===== src/rtl/ipsxe_floating_point_fma_axis_ctrl_v1_0_if.sv =====
// Stream and core-side signal bundle for the FMA AXI-Stream controller.
// master: the controller's view. slave: the environment (source, core, sink).
interface ipsxe_floating_point_fma_axis_ctrl_v1_0_if #(
  parameter int WIDTH = 32
);
  // operand stream in
  logic               i_s_abc_tvalid;
  logic               o_s_abc_tready;
  logic [3*WIDTH:0]   i_s_abc_tdata;
  // core operand side
  logic [WIDTH-1:0]   o_fma_a;
  logic [WIDTH-1:0]   o_fma_b;
  logic [WIDTH-1:0]   o_fma_c;
  logic               o_fma_op;
  logic               o_fma_abc_valid;
  // core result side
  logic [WIDTH-1:0]   i_fma_result;
  logic               i_fma_result_valid;
  logic               i_fma_invalid_op;
  logic               i_fma_underflow;
  logic               i_fma_overflow;
  // result stream out
  logic               o_m_res_tvalid;
  logic               i_m_res_tready;
  logic [WIDTH+2:0]   o_m_res_tdata;

  modport master (
    input  i_s_abc_tvalid, i_s_abc_tdata,
    output o_s_abc_tready,
    output o_fma_a, o_fma_b, o_fma_c, o_fma_op, o_fma_abc_valid,
    input  i_fma_result, i_fma_result_valid,
    input  i_fma_invalid_op, i_fma_underflow, i_fma_overflow,
    output o_m_res_tvalid, o_m_res_tdata,
    input  i_m_res_tready
  );

  modport slave (
    output i_s_abc_tvalid, i_s_abc_tdata,
    input  o_s_abc_tready,
    input  o_fma_a, o_fma_b, o_fma_c, o_fma_op, o_fma_abc_valid,
    output i_fma_result, i_fma_result_valid,
    output i_fma_invalid_op, i_fma_underflow, i_fma_overflow,
    input  o_m_res_tvalid, o_m_res_tdata,
    output i_m_res_tready
  );
endinterface


===== src/rtl/ipsxe_floating_point_fma_axis_ctrl_v1_0.sv =====
// Stream front end for the fixed-latency FMA core. Operand triples are only
// accepted while a FIFO slot is reserved for their result (in_flight + occ),
// so the un-stallable core can never overflow the result FIFO.
module ipsxe_floating_point_fma_axis_ctrl_v1_0 #(
  parameter int EXP_WIDTH  = 8,
  parameter int MAN_WIDTH  = 23,
  parameter int LATENCY    = 14,
  parameter int FIFO_DEPTH = 32
) (
  input  logic i_clk,
  input  logic i_rst_n,
  input  logic i_aclken,
  ipsxe_floating_point_fma_axis_ctrl_v1_0_if.master bus,
  output logic o_proto_err
);
  localparam int WIDTH = 1 + EXP_WIDTH + MAN_WIDTH;
  localparam int DW    = WIDTH + 3;
  localparam int PW    = (FIFO_DEPTH > 1) ? $clog2(FIFO_DEPTH) : 1;
  localparam int CW    = $clog2(FIFO_DEPTH + 1);
  localparam int UW    = CW + 1;
  localparam logic [CW-1:0] DEPTH_C = CW'(FIFO_DEPTH);
  localparam logic [UW-1:0] DEPTH_U = UW'(FIFO_DEPTH);

  // Parameter sanity: pointers wrap by natural overflow, so depth must be 2^n.
  if (FIFO_DEPTH < 2 || (FIFO_DEPTH & (FIFO_DEPTH - 1)) != 0) begin : g_bad_depth
    $error("FIFO_DEPTH must be a power of two >= 2");
  end
  if (LATENCY < 1) begin : g_bad_latency
    $error("LATENCY must be >= 1");
  end

  logic [CW-1:0]    in_flight_q, in_flight_d;
  logic [CW-1:0]    occ_q, occ_d;
  logic [PW-1:0]    wr_ptr_q, wr_ptr_d;
  logic [PW-1:0]    rd_ptr_q, rd_ptr_d;
  logic             room_q, room_d;
  logic             abc_valid_q, abc_valid_d;
  logic [WIDTH-1:0] a_q, a_d, b_q, b_d, c_q, c_d;
  logic             op_q, op_d;
  logic             err_q, err_d;
  logic [UW-1:0]    used_d;
  logic             accept, cap_req, bad, cap, pop;
  logic [DW-1:0]    mem_q [FIFO_DEPTH];

  // Next-state: accept/capture/pop all apply in the same cycle; clken low freezes everything.
  always_comb begin
    accept      = bus.i_s_abc_tvalid & room_q & i_aclken;
    cap_req     = bus.i_fma_result_valid & i_aclken;
    // a result nobody asked for, or one with no slot, is dropped and flagged
    bad         = cap_req & ((in_flight_q == '0) | (occ_q == DEPTH_C));
    cap         = cap_req & ~bad;
    pop         = (occ_q != '0) & bus.i_m_res_tready & i_aclken;
    in_flight_d = in_flight_q + CW'(accept) - CW'(cap);
    occ_d       = occ_q + CW'(cap) - CW'(pop);
    wr_ptr_d    = wr_ptr_q + PW'(cap);
    rd_ptr_d    = rd_ptr_q + PW'(pop);
    used_d      = {1'b0, in_flight_d} + {1'b0, occ_d};
    room_d      = i_aclken ? (used_d < DEPTH_U) : room_q;
    // strobe is held across disabled cycles so the clken-sharing core still sees it
    abc_valid_d = i_aclken ? accept : abc_valid_q;
    a_d         = a_q;
    b_d         = b_q;
    c_d         = c_q;
    op_d        = op_q;
    if (accept) begin
      a_d  = bus.i_s_abc_tdata[WIDTH-1:0];
      b_d  = bus.i_s_abc_tdata[2*WIDTH-1:WIDTH];
      c_d  = bus.i_s_abc_tdata[3*WIDTH-1:2*WIDTH];
      op_d = bus.i_s_abc_tdata[3*WIDTH];
    end
    err_d       = err_q | bad;
  end

  // Control and operand registers; room starts at 0 so tready rises one edge after reset.
  always_ff @(posedge i_clk or negedge i_rst_n) begin
    if (!i_rst_n) begin
      in_flight_q <= '0;
      occ_q       <= '0;
      wr_ptr_q    <= '0;
      rd_ptr_q    <= '0;
      room_q      <= 1'b0;
      abc_valid_q <= 1'b0;
      a_q         <= '0;
      b_q         <= '0;
      c_q         <= '0;
      op_q        <= 1'b0;
      err_q       <= 1'b0;
    end else begin
      in_flight_q <= in_flight_d;
      occ_q       <= occ_d;
      wr_ptr_q    <= wr_ptr_d;
      rd_ptr_q    <= rd_ptr_d;
      room_q      <= room_d;
      abc_valid_q <= abc_valid_d;
      a_q         <= a_d;
      b_q         <= b_d;
      c_q         <= c_d;
      op_q        <= op_d;
      err_q       <= err_d;
    end
  end

  // Result storage (distributed RAM, no reset); read side is asynchronous.
  always_ff @(posedge i_clk) begin
    if (cap)
      mem_q[wr_ptr_q] <= {bus.i_fma_overflow, bus.i_fma_underflow,
                          bus.i_fma_invalid_op, bus.i_fma_result};
  end

  assign bus.o_s_abc_tready  = room_q & i_aclken;
  assign bus.o_fma_a         = a_q;
  assign bus.o_fma_b         = b_q;
  assign bus.o_fma_c         = c_q;
  assign bus.o_fma_op        = op_q;
  assign bus.o_fma_abc_valid = abc_valid_q;
  assign bus.o_m_res_tvalid  = (occ_q != '0);
  assign bus.o_m_res_tdata   = mem_q[rd_ptr_q];
  assign o_proto_err         = err_q;

endmodule


===== src/flat_wrapper.sv =====
// flat-port wrapper written by rule: the top's interface ports become plain ports
module ipsxe_floating_point_fma_axis_ctrl_v1_0_flat 
#(
  parameter int EXP_WIDTH  = 8,
  parameter int MAN_WIDTH  = 23,
  parameter int LATENCY    = 14,
  parameter int FIFO_DEPTH = 32
)
  (i_clk, i_rst_n, i_aclken, o_proto_err, bus_i_s_abc_tvalid, bus_i_s_abc_tdata, bus_o_s_abc_tready, bus_o_fma_a, bus_o_fma_b, bus_o_fma_c, bus_o_fma_op, bus_o_fma_abc_valid, bus_i_fma_result, bus_i_fma_result_valid, bus_i_fma_invalid_op, bus_i_fma_underflow, bus_i_fma_overflow, bus_o_m_res_tvalid, bus_o_m_res_tdata, bus_i_m_res_tready);
  ipsxe_floating_point_fma_axis_ctrl_v1_0_if #(.WIDTH((32))) bus_i ();
  input  logic i_clk;
  input  logic i_rst_n;
  input  logic i_aclken;
  output logic o_proto_err;
  input wire logic [$bits(bus_i.i_s_abc_tvalid)-1:0] bus_i_s_abc_tvalid;
  input wire logic [$bits(bus_i.i_s_abc_tdata)-1:0] bus_i_s_abc_tdata;
  output wire logic [$bits(bus_i.o_s_abc_tready)-1:0] bus_o_s_abc_tready;
  output wire logic [$bits(bus_i.o_fma_a)-1:0] bus_o_fma_a;
  output wire logic [$bits(bus_i.o_fma_b)-1:0] bus_o_fma_b;
  output wire logic [$bits(bus_i.o_fma_c)-1:0] bus_o_fma_c;
  output wire logic [$bits(bus_i.o_fma_op)-1:0] bus_o_fma_op;
  output wire logic [$bits(bus_i.o_fma_abc_valid)-1:0] bus_o_fma_abc_valid;
  input wire logic [$bits(bus_i.i_fma_result)-1:0] bus_i_fma_result;
  input wire logic [$bits(bus_i.i_fma_result_valid)-1:0] bus_i_fma_result_valid;
  input wire logic [$bits(bus_i.i_fma_invalid_op)-1:0] bus_i_fma_invalid_op;
  input wire logic [$bits(bus_i.i_fma_underflow)-1:0] bus_i_fma_underflow;
  input wire logic [$bits(bus_i.i_fma_overflow)-1:0] bus_i_fma_overflow;
  output wire logic [$bits(bus_i.o_m_res_tvalid)-1:0] bus_o_m_res_tvalid;
  output wire logic [$bits(bus_i.o_m_res_tdata)-1:0] bus_o_m_res_tdata;
  input wire logic [$bits(bus_i.i_m_res_tready)-1:0] bus_i_m_res_tready;
  assign bus_i.i_s_abc_tvalid = bus_i_s_abc_tvalid;
  assign bus_i.i_s_abc_tdata = bus_i_s_abc_tdata;
  assign bus_o_s_abc_tready = bus_i.o_s_abc_tready;
  assign bus_o_fma_a = bus_i.o_fma_a;
  assign bus_o_fma_b = bus_i.o_fma_b;
  assign bus_o_fma_c = bus_i.o_fma_c;
  assign bus_o_fma_op = bus_i.o_fma_op;
  assign bus_o_fma_abc_valid = bus_i.o_fma_abc_valid;
  assign bus_i.i_fma_result = bus_i_fma_result;
  assign bus_i.i_fma_result_valid = bus_i_fma_result_valid;
  assign bus_i.i_fma_invalid_op = bus_i_fma_invalid_op;
  assign bus_i.i_fma_underflow = bus_i_fma_underflow;
  assign bus_i.i_fma_overflow = bus_i_fma_overflow;
  assign bus_o_m_res_tvalid = bus_i.o_m_res_tvalid;
  assign bus_o_m_res_tdata = bus_i.o_m_res_tdata;
  assign bus_i.i_m_res_tready = bus_i_m_res_tready;
  ipsxe_floating_point_fma_axis_ctrl_v1_0 #(.EXP_WIDTH(EXP_WIDTH), .MAN_WIDTH(MAN_WIDTH), .LATENCY(LATENCY), .FIFO_DEPTH(FIFO_DEPTH)) u_core (.i_clk(i_clk), .i_rst_n(i_rst_n), .i_aclken(i_aclken), .bus(bus_i), .o_proto_err(o_proto_err));
endmodule

===== config.mk =====
export PLATFORM = ihp-sg13g2
export DESIGN_NAME = ipsxe_floating_point_fma_axis_ctrl_v1_0_flat
export DESIGN_NICKNAME = d
export VERILOG_FILES = /design/src/rtl/ipsxe_floating_point_fma_axis_ctrl_v1_0_if.sv /design/src/rtl/ipsxe_floating_point_fma_axis_ctrl_v1_0.sv /design/src/flat_wrapper.sv
export SDC_FILE = /design/constraint.sdc
export NUM_CORES = 1
export LEC_CHECK = 0
export CORE_MARGIN = 35
export CORE_UTILIZATION = 50
export CTS_CLUSTER_SIZE = 7
export DETAILED_ROUTE_END_ITERATION = 8
export DONT_BUFFER_PORTS = 1
export HOLD_SLACK_MARGIN = 0.12
export PLACE_DENSITY_LB_ADDON = 0.12
export SLEW_MARGIN = 25
export SYNTH_ARGS = -nofsm -noshare
export SYNTH_HDL_FRONTEND = slang
export SYNTH_SLANG_ARGS = --single-unit

===== constraint.sdc =====
create_clock -name i_clk -period 4.6 [get_ports i_clk]
set_input_delay 0.92 -clock i_clk [delete_from_list [all_inputs] [get_ports i_clk]]
set_output_delay 0.92 -clock i_clk [all_outputs]
set_load 0.02 [all_outputs]

===== ihp-sg13g2_excerpts/config.mk =====
# Excerpt of ihp-sg13g2/config.mk
# A value set with ?= is a default, which the design's own settings replace.
export DONT_USE_CELLS += \
sg13g2_lgcp_1 \
sg13g2_sighold \
sg13g2_slgcp_1 \
sg13g2_dfrbp_2
export CORE_MARGIN ?= 17.5
export PLACE_DENSITY ?= 0.65
export MIN_ROUTING_LAYER    ?= Metal2
export MAX_ROUTING_LAYER    ?= Metal5

===== ihp-sg13g2_excerpts/tech.lef =====
# Excerpt of ihp-sg13g2/lef/sg13g2_tech.lef
LAYER Metal2
  TYPE ROUTING ;
  DIRECTION VERTICAL ;
  PITCH 0.48 ;
  WIDTH 0.20 ;
END Metal2
LAYER Metal3
  TYPE ROUTING ;
  DIRECTION HORIZONTAL ;
  PITCH 0.42 ;
  WIDTH 0.20 ;
END Metal3
LAYER Metal4
  TYPE ROUTING ;
  DIRECTION VERTICAL ;
  PITCH 0.48 ;
  WIDTH 0.20 ;
END Metal4
LAYER Metal5
  TYPE ROUTING ;
  DIRECTION HORIZONTAL ;
  PITCH 0.42 ;
  WIDTH 0.20 ;
END Metal5
# Excerpt of ihp-sg13g2/lef/sg13g2_stdcell.lef
SITE CoreSite
  CLASS CORE ;
  SIZE 0.48 BY 3.78 ;
END CoreSite

===== ihp-sg13g2_excerpts/setRC.tcl =====
# Excerpt of ihp-sg13g2/setRC.tcl
# Resistance in kohm and capacitance in pF, per um of wire. Final timing uses extracted values instead.
set_layer_rc -layer Metal2 -resistance 2.53519E-03 -capacitance 1.69121E-04
set_layer_rc -layer Metal3 -resistance 1.54329E-03 -capacitance 1.82832E-04
set_layer_rc -layer Metal4 -resistance 6.31424E-04 -capacitance 1.66454E-04
set_layer_rc -layer Metal5 -resistance 6.84051E-04 -capacitance 8.57431E-05
set_wire_rc -signal -resistance 2.07259E-03 -capacitance 1.73072E-04
set_wire_rc -clock -resistance 2.48603E-03 -capacitance 1.44812E-04

===== ihp-sg13g2_excerpts/cells.lib =====
/* An excerpt, not the whole library; the values are those that the flow read. Cells: for some kinds
   of gate, the type with the most instances after synthesis of the first run. Some cells of the
   worst setup path after synthesis of the first run are included. Delay tables are given for some
   arcs of that path. Other cells, attributes and tables are omitted. */
/* ihp-sg13g2/lib/sg13g2_stdcell_typ_1p20V_25C.lib */
library (sg13g2_stdcell_typ_1p20V_25C) {
  delay_model : table_lookup;
  capacitive_load_unit (1,pf);
  leakage_power_unit : "1pW";
  time_unit : "1ns";
  voltage_unit : "1V";
  nom_temperature : 25;
  nom_voltage : 1.2;
  operating_conditions (sg13g2_stdcell_typ_1p20V_25C) {
    process : 1;
    temperature : 25;
    voltage : 1.2;
  }
  lu_table_template (TIMING_DELAY_7x7ds1) {
    variable_1 : input_net_transition;
    variable_2 : total_output_net_capacitance;
  }
  cell (sg13g2_buf_1) {
    area : 7.2576;
    cell_leakage_power : 110.317;
    pin (X) {
      direction : "output";
      function : "A";
    }
    pin (A) {
      direction : "input";
      capacitance : 0.00226339;
    }
  }
  cell (sg13g2_buf_2) {
    area : 9.072;
    pin (X) {
      direction : "output";
      function : "A";
      timing () {
        related_pin : "A";
        timing_sense : positive_unate;
        timing_type : combinational;
        cell_rise (TIMING_DELAY_7x7ds1) {
          index_1 ("0.0186, 0.0966, 0.174, 0.3294, 0.6408, 1.263, 2.5074");
          index_2 ("0.001, 0.0468, 0.078, 0.1296, 0.216, 0.36, 0.6");
          values ( \
            "0.0560683, 0.126202, 0.169967, 0.241918, 0.362315, 0.562233, 0.895548", \
            "0.0935084, 0.164723, 0.20844, 0.280341, 0.400506, 0.601202, 0.934418", \
            "0.117733, 0.190429, 0.234213, 0.306203, 0.42641, 0.626761, 0.960431", \
            "0.152792, 0.229717, 0.272788, 0.344359, 0.46425, 0.664215, 0.997503", \
            "0.200937, 0.287749, 0.330368, 0.401223, 0.520785, 0.719891, 1.05289", \
            "0.26609, 0.368462, 0.411913, 0.48229, 0.601108, 0.800279, 1.13212", \
            "0.354724, 0.48041, 0.528316, 0.600564, 0.719995, 0.917843, 1.24889" \
          );
        }
      }
    }
    pin (A) {
      direction : "input";
      capacitance : 0.00261926;
    }
  }
  cell (sg13g2_dfrbpq_1) {
    area : 48.9888;
    cell_leakage_power : 510.516;
    pin (Q) {
      direction : "output";
      function : "IQ";
      timing () {
        related_pin : "CLK";
        timing_sense : non_unate;
        timing_type : rising_edge;
        cell_rise (TIMING_DELAY_7x7ds1) {
          index_1 ("0.0186, 0.0966, 0.174, 0.3294, 0.6408, 1.263, 2.5074");
          index_2 ("0.001, 0.0234, 0.039, 0.0648, 0.108, 0.18, 0.3");
          values ( \
            "0.156312, 0.221556, 0.264872, 0.336742, 0.456284, 0.655461, 0.98727", \
            "0.193883, 0.259702, 0.303134, 0.374646, 0.494267, 0.693571, 1.02603", \
            "0.219552, 0.28525, 0.328671, 0.400172, 0.519756, 0.718981, 1.05283", \
            "0.258003, 0.323679, 0.367198, 0.438686, 0.558207, 0.75734, 1.0894", \
            "0.313349, 0.378983, 0.422406, 0.494019, 0.613563, 0.812697, 1.14462", \
            "0.389671, 0.455303, 0.498808, 0.570266, 0.689911, 0.889149, 1.22102", \
            "0.492522, 0.55849, 0.601935, 0.673454, 0.793027, 0.992345, 1.32417" \
          );
        }
      }
    }
    pin (CLK) {
      direction : "input";
      capacitance : 0.00276968;
    }
    pin (D) {
      direction : "input";
      capacitance : 0.00141962;
    }
    pin (RESET_B) {
      direction : "input";
      capacitance : 0.00508666;
    }
    ff (IQ,IQN) {
      clear : "RESET_B'";
      clocked_on : "CLK";
      next_state : "D";
    }
  }
  cell (sg13g2_mux2_1) {
    area : 18.144;
    cell_leakage_power : 246.339;
    pin (X) {
      direction : "output";
      function : "(!S*A0)+(S*A1)";
      timing () {
        related_pin : "A1";
        timing_sense : positive_unate;
        timing_type : combinational;
        cell_fall (TIMING_DELAY_7x7ds1) {
          index_1 ("0.0186, 0.0966, 0.174, 0.3294, 0.6408, 1.263, 2.5074");
          index_2 ("0.001, 0.0234, 0.039, 0.0648, 0.108, 0.18, 0.3");
          values ( \
            "0.0969935, 0.171768, 0.209285, 0.267736, 0.364094, 0.52397, 0.790293", \
            "0.128675, 0.204437, 0.242149, 0.300674, 0.397011, 0.557194, 0.823168", \
            "0.152699, 0.230586, 0.268573, 0.327502, 0.423945, 0.58401, 0.850178", \
            "0.188545, 0.271794, 0.310339, 0.370033, 0.467021, 0.627078, 0.893433", \
            "0.239042, 0.332715, 0.372456, 0.432614, 0.529993, 0.690466, 0.957403", \
            "0.306832, 0.41617, 0.459313, 0.521213, 0.618894, 0.779639, 1.04617", \
            "0.400154, 0.532625, 0.581955, 0.649399, 0.748703, 0.910653, 1.17651" \
          );
        }
      }
    }
    pin (A0) {
      direction : "input";
      capacitance : 0.00278055;
    }
    pin (A1) {
      direction : "input";
      capacitance : 0.00288461;
    }
    pin (S) {
      direction : "input";
      capacitance : 0.00505031;
    }
  }
}

; Use of the excerpt's cells after synthesis of the first run
[synth_cell_usage]
columns = lib_cell, n, total_area_um2
row1 = mux2_1, 1252, 22716.3
row2 = dfrbpq_1, 1242, 60844.1
row3 = buf_1, 190, 1378.9
row4 = buf_2, 42, 381.0
row5 = types not in the excerpt (34), 780, 19031.1
row6 = all cells, 3506, 104351.4

; Slew, load and delay along the worst setup path after synthesis of the first run
; Ideal clock, no wire load.
[synth_launch]
path_kind = flip-flop to output port
launch_clk_at_ns = 0.0000
[synth_arcs]
columns = lib_cell, arc, edge_in_out, in_slew_ns, fanout, load_cap_pF, arc_delay_ns
row1 = dfrbpq_1, CLK to Q, rise to rise, 0.0000, 1, 0.0027, 0.1522
row2 = buf_2, A to X, rise to rise, 0.0235, 5, 0.0129, 0.0768
row3 = buf_2, A to X, rise to rise, 0.0383, 8, 0.0334, 0.1154
row4 = buf_1, A to X, rise to rise, 0.0784, 10, 0.0983, 0.3501
row5 = mux4_1, S0 to X, rise to fall, 0.4060, 1, 0.0027, 0.3167
row6 = mux4_1, A1 to X, fall to fall, 0.0457, 1, 0.0028, 0.1790
row7 = mux2_1, A1 to X, fall to fall, 0.0408, 1, 0.0200, 0.1696
[synth_capture]
arrival_ns = 1.3597
required_ns = 3.6800
slack_ns = 2.3203

==> results of run 1 <==
## worst min-delay path: stages (launching register included)
cell,delay (ns)
dfrbpq_1,0.18
nand2_1,0.05
a22oi_1,0.04
## power breakdown
group	switching (mW)	total [mW]	internal, mW
logic	2.96	8.31	5.34
clock network	3.53	11.1	7.61
registers	1.51	20.4	18.9
## metrics by stage
| step | utilization [%] | cell area (sq um) |
|---|---|---|
| after floorplan | - | 112500 |
| after global placement | 52.86 | 109500 |
| after detailed placement | 52.86 | 109500 |
| after CTS | 58.14 | 120400 |
| after global routing | 58.14 | 120400 |
| final | 58.14 | 120400 |
## cell usage after synthesis, drive strengths merged
cell type,number,area [sq um]
and4,4,58.06
nand4,2,21.77
or2,4,36.29
buf,409,5548
a22oi,4,43.39
nor2b,11,99.79
nor3,7,78.02
and3,4,50.80
nor4,4,54.43
inv,3,18.14
nand2b,17,154.2
tiehi,1,7.258
a21oi,31,286.7
and2,8,74.39
a21o,3,38.10
mux2,1257,22820
o21ai,31,281.2
xor2,6,87.09
nand3b,1,12.70
mux4,333,12690
a221oi,1,14.52
xnor2,13,188.7
nand2,70,518.9
dfrbpq,1242,60840
nor2,24,185.1
nand3,16,145.2
## layer usage
layer	GRT usage, %	vias up	part of all wire, %
Metal1	-	15660	-
Metal2	21.53	14150	53
Metal3	15.31	215	46
Metal4	0.04841	6	0.74
Metal5	0	-	0.028
## final timing paths
check / from / end / slack, ns / depth (start not counted)
max in group asynchronous: i_rst_n / u_core.bus.o_fma_b[23]$_DFFE_PN0P_ / 3.87 / 0
worst max-delay path: u_core.rd_ptr_q[1]$_DFF_PN0_ / bus_o_m_res_tdata[30] / 1.17 / 8
worst min register to register: u_core.room_q$_DFFE_PN0P_ / u_core.room_q$_DFFE_PN0P_ / 0.31 / 2
worst max register to register: u_core.occ_q[0]$_DFF_PN0_ / u_core.mem_q[7][33]$_DFFE_PP_ / 2.03 / 8
min in group asynchronous: i_rst_n / u_core.bus.o_fma_c[18]$_DFFE_PN0P_ / 0.61 / 0
worst min-delay path: u_core.room_q$_DFFE_PN0P_ / u_core.room_q$_DFFE_PN0P_ / 0.31 / 2
## area by class of cell
type / instances / share of cell area, %
clock inverters: 1 / 0.009042
repair buffers: 327 / 2.098
multi-input cells: 1851 / 31.51
tie cells: 1120 / 6.752
flip-flops and latches: 1242 / 50.54
clock buffers: 241 / 9.080
inverters: 3 / 0.01507
## layout by cell type (no fill, tap or decap), drive strengths merged
master / instances
and4: 4
nand2: 70
a22oi: 4
o21ai: 31
and2: 8
buf: 568
nor2b: 11
mux2: 1257
tiehi: 1120
xor2: 6
a221oi: 1
nor4: 4
and3: 4
nand3: 16
nand2b: 17
or2: 4
dfrbpq: 1242
nor2: 24
inv: 4
nand3b: 1
a21oi: 31
nor3: 7
xnor2: 13
mux4: 333
nand4: 2
a21o: 3
## kinds of logic after synthesis
family | after synthesis
muxes | 1590
DFF | 1242
xor gates and xnor gates | 19
and+or+nand+nor | 172
other | 1
buffers and inverters | 412
AOI/OAI and AO/OA | 70
## sequential cells by signal, indices dropped and copies added (netlist names)
name,cells
u_core.in_flight_q,6
u_core.bus.o_fma_abc_valid,1
u_core.bus.o_fma_c,32
u_core.room_q,1
u_core.bus.o_fma_op,1
u_core.bus.o_fma_a,32
u_core.wr_ptr_q,5
u_core.mem_q,1120
u_core.rd_ptr_q,5
u_core.bus.o_fma_b,32
u_core.occ_q,6
u_core.o_proto_err,1
==> reports/metrics.cfg, run 1 <==
[status]
status = finished, violations left
violations = fanout limit

[worst_setup_path]
path_max_fanout = 8
arrival_ns = 2.51
slowest_delay_ns = 0.47
critPathSlowestCell = dfrbpq_1
worst-path-buf-inv = 3
crit_type = flip-flop to primary output
crit_chain = buf_2, buf_1, buf_1, mux4_1, nand2_1, nand3_1, o21ai_1, o21ai_1
start_kind = flip-flop
cp.required_ns = 3.68
endpoint_kind = primary output
crit_family = buffers and inverters

[synthesis]
synth_comb_area_leader = multiplexers
avgSynthCellArea_sq_um = 29.76
synth-simple-area-share_pct = 1.428
seq_area_frac_synth_pct = 58.31
muxShareOfSynthArea_pct = 34.02
yosys_register_bits = 1242
ys_types = 38
syn-instance-count = 3506
synthXorXnorAreaFrac_pct = 0.2643
yosys_warnings = 1
synth-compound-area-share_pct = 0.6362
synth_area_sq_um = 104400

[clocking]
htree_levels = 5
cts_tree = done
cts_resized = 0
cts_buffer_depth = 4
cts_sinks = 1242
root_buffer = buf_16
cts_buffers = 227
cts_hold_buf = 0
clock_latency_ns = 0.43
postCtsSetupBuffers = 0
clkSlewWorstSetupHoldPaths_ns = 0.02

[layout]
final_cell_count_no_fill = 4785
nFillCells = 9643
seq_area_sq_um = 60840
nets = 4910
num_antenna_cells = 0
drive_gt1_share_pct = 6.374
area_growth_pct = 15.37
multi_input_area_sq_um = 37930

[placement]
io_buffers = 0
dpl.cell_count = 4543
dpl.hpwl_um = 144000
place_ws_ns = 1.382
gp_congestion = 0.4753

[global_route]
grt_overflow = 0
antenna_found_initial = 1
grt_pass1_vias = 33380
grt_pass1_wl_um = 288100
track_usage_pct = 9.086
grt_max_degree = 123

[floorplanning]
num_rows = 120
ios = 274
initial_core_util_pct = 50.40
die-area_sq_um = 277600
core-area_sq_um = 207100
tap_cells = 0
die_y_um = 526.8
die_w_um = 526.8

[detailed_routing]
via_per_inst = 6.275
drc = 0
first_iter_violations = 1212
drt_pre_antenna_iters = 5
wl_metal2_um = 106600
vias = 30020
routed_wl_um = 200100
wl_per_cell_um = 41.83
route.antenna.remaining_nets = 0
wl_metal4_um = 1481
dr_wl_metal3_um = 91960

[sta]
worstMarginPinSlew_ns = 0.8316
skew_ns = 0.01303
worst_slack_ns = 1.166
holdWs_ns = 0.3122
period_needed_ns = 3.434
slew_headroom_pct = 66.83
slew_viol_final = 0
hold_violations = 0
period_share_pct = 74.64
fmax_mhz = 291.2
drv_fanout = 1
finalSetupViolations = 0
tns_ns = 0
rsz0062_at_grt = false

[power]
power.density_nw_per_um2 = 331.0
p_leak_nw = 6343
total_power_mw = 39.85
ir_drop_mv = 6.491

[job]
maxCapViolCount = 0

[hold_path]
hold_class = flip-flop to flip-flop

Power figures use the tool's default switching activity.
==> run 2: changes to the inputs <==
clock period = 3.4 ns   (was 4.6 ns; I/O delays follow)
==> reports/metrics.cfg, run 2 (synthesis gave the netlist of run 1 again) <==
[layout]
nets = 4961  ; +1.0%
largest_register_ffs = 1120  ; unchanged
area_growth_pct = 15.97
num_antenna_cells = 0  ; unchanged
top_register = u_core.mem_q
drive_gt1_share_pct = 7.320  ; +0.95 points
final_common_cell = mux2_1
final_cell_count_no_fill = 4836  ; +1.1%
final_cell_mix = mux2_1 (1252), dfrbpq_1 (1242), tiehi (1120), mux4_1 (333), buf_1 (283)

[power]
p_leak_nw = 6322  ; -0.34%
power.share.sequential_pct = 50.9  ; -0.3 points
ir_drop_mv = 6.021  ; -7.2%
p_sw_share_pct = 20.21  ; +0.15 points
p_comb_share_pct = 21.3  ; +0.5 points
internal-power_mw = 43.23  ; +36%
pwr-share-clk_pct = 27.8  ; -0.2 points
power.switching_mw = 10.95  ; +37%
power.density_nw_per_um2 = 447.7  ; +35%

[clocking]
clock_latency_ns = 0.43  ; about the same
cts_hold_buf = 0  ; unchanged
cts_buffer_depth = 4  ; unchanged
cts_resized = 0  ; unchanged
postCtsSetupBuffers = 0  ; unchanged
cts_tree = done
cts_sinks = 1242  ; unchanged
htree_levels = 5  ; unchanged
cts_buffers = 227  ; unchanged
root_buffer = buf_16
clkSlewWorstSetupHoldPaths_ns = 0.02  ; about the same

[floorplanning]
tap_cells = 0  ; unchanged
num_rows = 120  ; unchanged
ios = 274  ; unchanged
die_y_um = 526.8  ; unchanged
die_w_um = 526.8  ; unchanged
die-area_sq_um = 277600  ; unchanged
initial_core_util_pct = 50.40  ; unchanged
core-area_sq_um = 207100  ; unchanged

[sta]
skew_ns = 0.01100  ; -0.002029 ns
tns_ns = 0  ; unchanged
rsz0062_at_grt = false
finalSetupViolations = 0  ; unchanged
slew_viol_final = 0  ; unchanged
slew_headroom_pct = 66.54  ; -0.29 points
period_share_pct = 88.08
hold_violations = 0  ; unchanged
drv_fanout = 1  ; unchanged
fmax_mhz = 333.9
period_needed_ns = 2.995
worstMarginPinSlew_ns = 0.8389  ; +0.007290 ns

[worst_setup_path]
endpoint_kind = primary output
cpMostUsedCell = buf_1
critPathSlowestCell = dfrbpq_1
worst_r2r_path_depth = 9  ; +1
crit_chain = buf_8, buf_1, buf_1, buf_1, mux4_1, nand2_1, a21oi_1, a21oi_1, o21ai_1, buf_1
ff2ff_setup_slack_ns = 0.88  ; -1.15 ns
reg2reg_from = u_core.in_flight_q[0]$_DFF_PN0_
worst-path-buf-inv = 5  ; +2
path_max_fanout = 8  ; unchanged
slowest_delay_ns = 0.41  ; -0.06 ns
crit_type = flip-flop to primary output
arrival_ns = 2.31  ; -0.20 ns
cp.required_ns = 2.72  ; -0.96 ns
start_kind = flip-flop
worstReg2RegEnd = u_core.mem_q[22][10]$_DFFE_PP_
crit_family = buffers and inverters

[detailed_routing]
wl_metal4_um = 1361  ; -8.1%
routed_wl_um = 201100  ; +0.49%
via_per_inst = 6.207  ; -1.1%
drc = 0  ; unchanged
wl_per_cell_um = 41.59  ; -0.57%
vias = 30020  ; -0.017%
dr_wl_metal3_um = 90460  ; -1.6%
route.antenna.remaining_nets = 0  ; unchanged
wl_metal2_um = 109300  ; +2.5%
first_iter_violations = 1285  ; +6.0%
drt_pre_antenna_iters = 5  ; unchanged

[status]
violations = fanout limit
status = finished, violations left

[hold_path]
hold_end = u_core.wr_ptr_q[2]$_DFF_PN0_
hold_class = flip-flop to flip-flop
hp-start = u_core.wr_ptr_q[2]$_DFF_PN0_
whs_path_depth = 1  ; -1

[placement]
dpl.hpwl_um = 144100  ; about the same
io_buffers = 0  ; unchanged
gp_congestion = 0.4761  ; +0.17%
dpl.cell_count = 4594  ; +1.1%

[global_route]
antenna_found_initial = 1  ; unchanged
grt_overflow = 0  ; unchanged
grt_max_degree = 123  ; unchanged
grt_pass1_wl_um = 288700  ; +0.20%
track_usage_pct = 9.114  ; +0.028 points
grt_pass1_vias = 33560  ; +0.52%

[job]
maxCapViolCount = 0  ; unchanged

==> run 2: changes by cell type in the layout (fill, tap and decap cells not counted) <==
cell	previous run	this run
buf_8	1	8
buf_2	35	65
buf_4	10	22
buf_1	281	283
==> run 2: worst max-delay path by stage <==
stage	from	to	depth (start not counted)
final	u_core.rd_ptr_q[0]$_DFF_PN0_	bus_o_m_res_tdata[17]	10
after global routing	u_core.rd_ptr_q[0]$_DFF_PN0_	bus_o_m_res_tdata[17]	10
after CTS	u_core.rd_ptr_q[0]$_DFF_PN0_	bus_o_m_res_tdata[17]	10
after detailed placement	i_aclken	u_core.mem_q[22][9]$_DFFE_PP_	9
after global placement	i_aclken	u_core.mem_q[22][12]$_DFFE_PP_	9
after floorplan	u_core.rd_ptr_q[2]$_DFF_PN0_	bus_o_m_res_tdata[0]	6
==> run 2: layout make-up <==
cell class / count / area, sq um
Clock buffer: 241 / 10930
Fill cell: 9578 / 86040
Tie cell: 1120 / 8129
Sequential cell: 1242 / 60840
Timing Repair Buffer: 378 / 3152
Clock inverter: 1 / 10.89
Multi-Input combinational cell: 1851 / 37930
Inverter: 3 / 18.14
==> run 2: stage by stage <==
stage	total power, mW	area, sq um	hold slack, ns	setup WS (ns)	util, %
detailed placement	39.38	110100	0.2764	0.4291	53.16
CTS	54.44	121000	0.2580	0.2222	58.45
finish	54.18	121000	0.2814	0.4052	58.45
floorplan	36.79	112500	0.2784	1.360	-
global placement	39.26	110100	0.2712	0.4436	53.16
global route	55.92	121000	0.2383	0.06736	58.45
==> run 2: power by group through the flow <==
stage                     clock, mW  sequential [mW]  combinational (mW)
final                          15.1             27.6                11.5
after detailed placement          0             27.8                11.6
after global routing           15.7             27.9                12.3
after global placement            0             27.7                11.5
after floorplan                   0             26.9                9.87
after CTS                      15.1             27.7                11.7
==> run 2: per-layer routing <==
metal   GRT usage (%)  share of wire, %  vias to the layer above
Metal5              0            0.0035                        -
Metal4         0.1012              0.68                        2
Metal3          15.11                45                      173
Metal2          21.85                54                    14090
Metal1              -                 -                    15760
==> run 3: changes to the inputs <==
ABC_AREA = 1   (was unset)
==> reports/metrics.cfg, run 3 <==
[layout]
area_growth_pct = 20.67
top_register = u_core.mem_q
final_cell_mix = o21ai_1 (1506), nand2_1 (1350), dfrbpq_1 (1241), tiehi (1120), buf_1 (797)
final_common_cell = o21ai_1
drive_gt1_share_pct = 5.632  ; -1.7 points
nFillCells = 10680  ; +11%
postLayoutCellArea_sq_um = 127500  ; +5.4%
finalCoreUtilization_pct = 61.20  ; +2.8 points
num_antenna_cells = 0  ; unchanged
nets = 8222  ; +66%
largest_register_ffs = 1120  ; unchanged

[power]
power.share.sequential_pct = 50.6  ; -0.3 points
internal-power_mw = 43.26  ; about the same
p_comb_share_pct = 23.9  ; +2.6 points
p_sw_share_pct = 27.12  ; +6.9 points
pwr-share-clk_pct = 25.5  ; -2.3 points
power.density_nw_per_um2 = 465.5  ; +4.0%
ir_drop_mv = 15.58  ; +160%
p_leak_nw = 5820  ; -7.9%
power.switching_mw = 16.10  ; +47%

[sta]
slew_headroom_pct = 79.92  ; +13 points
worstMarginPinSlew_ns = 0.5034  ; -0.3355 ns
finalSetupViolations = 0  ; unchanged
drv_fanout = 1  ; unchanged
fmax_mhz = 318.7  ; -4.6%
period_share_pct = 92.29  ; +4.2 points
hold_violations = 0  ; unchanged
skew_ns = 0.007927  ; -0.003070 ns
worst_slack_ns = 0.2622  ; -0.1430 ns
slew_viol_final = 0  ; unchanged
rsz0062_at_grt = false
tns_ns = 0  ; unchanged
period_needed_ns = 3.138  ; +0.1430 ns
holdWs_ns = 0.2850  ; +0.003664 ns

[synthesis]
synth_area_sq_um = 105700  ; +1.3%
ys_types = 30  ; -21%
synth_comb_area_leader = compound AO/OA/AOI/OAI gates
avgSynthCellArea_sq_um = 16.51  ; -45%
seq_area_frac_synth_pct = 57.58  ; -0.73 points
synthTopCellsByCount = o21ai_1 (1506), nand2_1 (1350), dfrbpq_1 (1242), a21oi_1 (596), buf_1 (318)
muxShareOfSynthArea_pct = 1.803  ; -32 points
synth.largest_area_cell = dfrbpq_1
synth-simple-area-share_pct = 12.48  ; +11 points
synthXorXnorAreaFrac_pct = 0.3297  ; +0.065 points
synth-compound-area-share_pct = 21.35  ; +21 points
yosysTopAreaCellShare_pct = 57.58  ; -0.73 points
syn-instance-count = 6400  ; +83%
yosys_warnings = 1  ; unchanged
synth_ff_type = dfrbpq_1
synth.area.top_cells = dfrbpq_1 (58%), o21ai_1 (13%), nand2_1 (9.3%), a21oi_1 (5.1%), buf_2 (2.7%)
synth_most_common_cell = o21ai_1
yosys_register_bits = 1242  ; unchanged

[placement]
place_ws_ns = 0.4647  ; +0.03553 ns
placed_area_sq_um = 116500  ; +5.9%
io_buffers = 0  ; unchanged
gp_congestion = 0.5621  ; +18%
dpl.hpwl_um = 191900  ; +33%

[worst_setup_path]
reg2reg_from = u_core.occ_q[1]$_DFF_PN0_
arrival_ns = 2.46  ; +0.15 ns
crit_start = u_core.rd_ptr_q[0]$_DFF_PN0_
slowest_delay_ns = 0.28  ; -0.13 ns
critPathSlowestCell = dfrbpq_1
start_kind = flip-flop
path_max_fanout = 8  ; unchanged
endpoint_kind = primary output
cp.required_ns = 2.72  ; about the same
crit_type = flip-flop to primary output
crit_chain = buf_2, buf_2, buf_1, buf_1, a21o_1, a21oi_1, o21ai_1, nand3_1, and2_1, a22oi_1, buf_8

[detailed_routing]
via_per_inst = 6.104  ; -1.7%
drc = 0  ; unchanged
route.antenna.remaining_nets = 0  ; unchanged
drt_pre_antenna_iters = 5  ; unchanged
wl_per_cell_um = 31.36  ; -25%
dr_wl_metal3_um = 119200  ; +32%
wl_metal2_um = 124000  ; +13%
wl_metal4_um = 10630  ; +680%
first_iter_violations = 3023  ; +140%
vias = 49430  ; +65%
routed_wl_um = 253900  ; +26%

[floorplanning]
ios = 274  ; unchanged
die_y_um = 529.7  ; +0.55%
core-area_sq_um = 208400  ; +0.63%
initial_core_util_pct = 50.72  ; +0.32 points
die-area_sq_um = 280600  ; +1.1%
die_w_um = 529.7  ; +0.55%
num_rows = 120  ; unchanged
tap_cells = 0  ; unchanged

[hold_path]
hold_class = flip-flop to flip-flop
hp-start = u_core.mem_q[25][4]$_DFFE_PP_

[global_route]
grt_max_degree = 123  ; unchanged
antenna_found_initial = 0  ; -1
grt_pass1_wl_um = 370800  ; +28%
grt_pass1_vias = 48600  ; +45%
grt_overflow = 0  ; unchanged
track_usage_pct = 11.25  ; +2.1 points

[clocking]
cts_buffers = 227  ; unchanged
cts_buffer_depth = 4  ; unchanged
cts_tree = done
clkSlewWorstSetupHoldPaths_ns = 0.02  ; about the same
cts_hold_buf = 0  ; unchanged
htree_levels = 5  ; unchanged
cts_sinks = 1242  ; unchanged
clock_latency_ns = 0.43  ; about the same
postCtsSetupBuffers = 0  ; unchanged
root_buffer = buf_16

[status]
status = finished, violations left
violations = fanout limit

[job]
maxCapViolCount = 0  ; unchanged

run 3: cell count changes in the layout (fill, tap and decap cells not counted), sizes merged, moves of 67 or more:
cell   delta
a21o    +183
a21oi   +567
a22oi    +67
buf     +596
inv     +278
mux2   -1152
mux4    -333
nand2  +1298
nand3   +151
o21ai  +1475
run 3: final timing paths:
check | slack (ns) | to | depth (start not counted)
max in group asynchronous | 2.90 | u_core.bus.o_fma_c[29]$_DFFE_PN0P_ | 0
worst max register to register | 0.78 | u_core.mem_q[9][2]$_DFFE_PP_ | 10
worst min register to register | 0.29 | u_core.mem_q[25][4]$_DFFE_PP_ | 2
worst max-delay path | 0.26 | bus_o_m_res_tdata[23] | 11
worst min-delay path | 0.29 | u_core.mem_q[25][4]$_DFFE_PP_ | 2
min in group asynchronous | 0.37 | u_core.bus.o_fma_c[19]$_DFFE_PN0P_ | 0
run 3: routing by layer:
layer	share of wire (%)	up-vias	GRT usage (%)
Metal3	47	1359	19.27
Metal4	4.2	20	0.2389
Metal5	0.062	-	0
Metal2	49	23220	26.09
Metal1	-	24830	-
run 3: cell families after synthesis:
| logic type | count (synthesis) |
|---|---|
| AND/OR/NAND/NOR | 1725 |
| XOR/XNOR | 24 |
| flip-flops | 1242 |
| buffers and inverters | 919 |
| AO/OA/AOI/OAI | 2384 |
| other | 1 |
| multiplexers | 105 |
run 3: final cells by class:
type	instances	area, sq um	share of cell area (%)
Clock buffer	241	10930	8.573
Clock inverter	1	10.89	0.008537
Inverter	281	1540	1.208
Multi-Input combinational cell	4238	38030	29.83
Sequential cell	1242	60850	47.71
Tie cell	1120	8129	6.374
Timing Repair Buffer	974	8031	6.297
run 3: timing repair:
action,CTS,global route
pin swaps,2,1
gates resized for setup,2,24
endpoints found under the setup margin,3,26
run 3: through the flow:
stage	total power, mW	instances
after floorplan	38.50	7519
after detailed placement	44.13	7855
after CTS	59.26	8097
final	59.36	8097
after global placement	43.77	7855
after global routing	61.96	8097
run 3: critical path, delay by kind of cell (launching register included):
family                 cells  cell delay [ns]
AND/OR/NAND/NOR            2             0.19
flip-flops                 1             0.28
AO/OA/AOI/OAI              4             0.49
buffers and inverters      5             1.06
run 3: power by group through the flow:
stage | logic (mW) | registers [mW] | clock network [mW]
floorplan | 9.27 | 29.2 | 0
global placement | 13.7 | 30.1 | 0
detailed placement | 13.9 | 30.2 | 0
CTS | 14.1 | 30.1 | 15.1
global route | 15.8 | 30.4 | 15.7
finish | 14.2 | 30.0 | 15.1
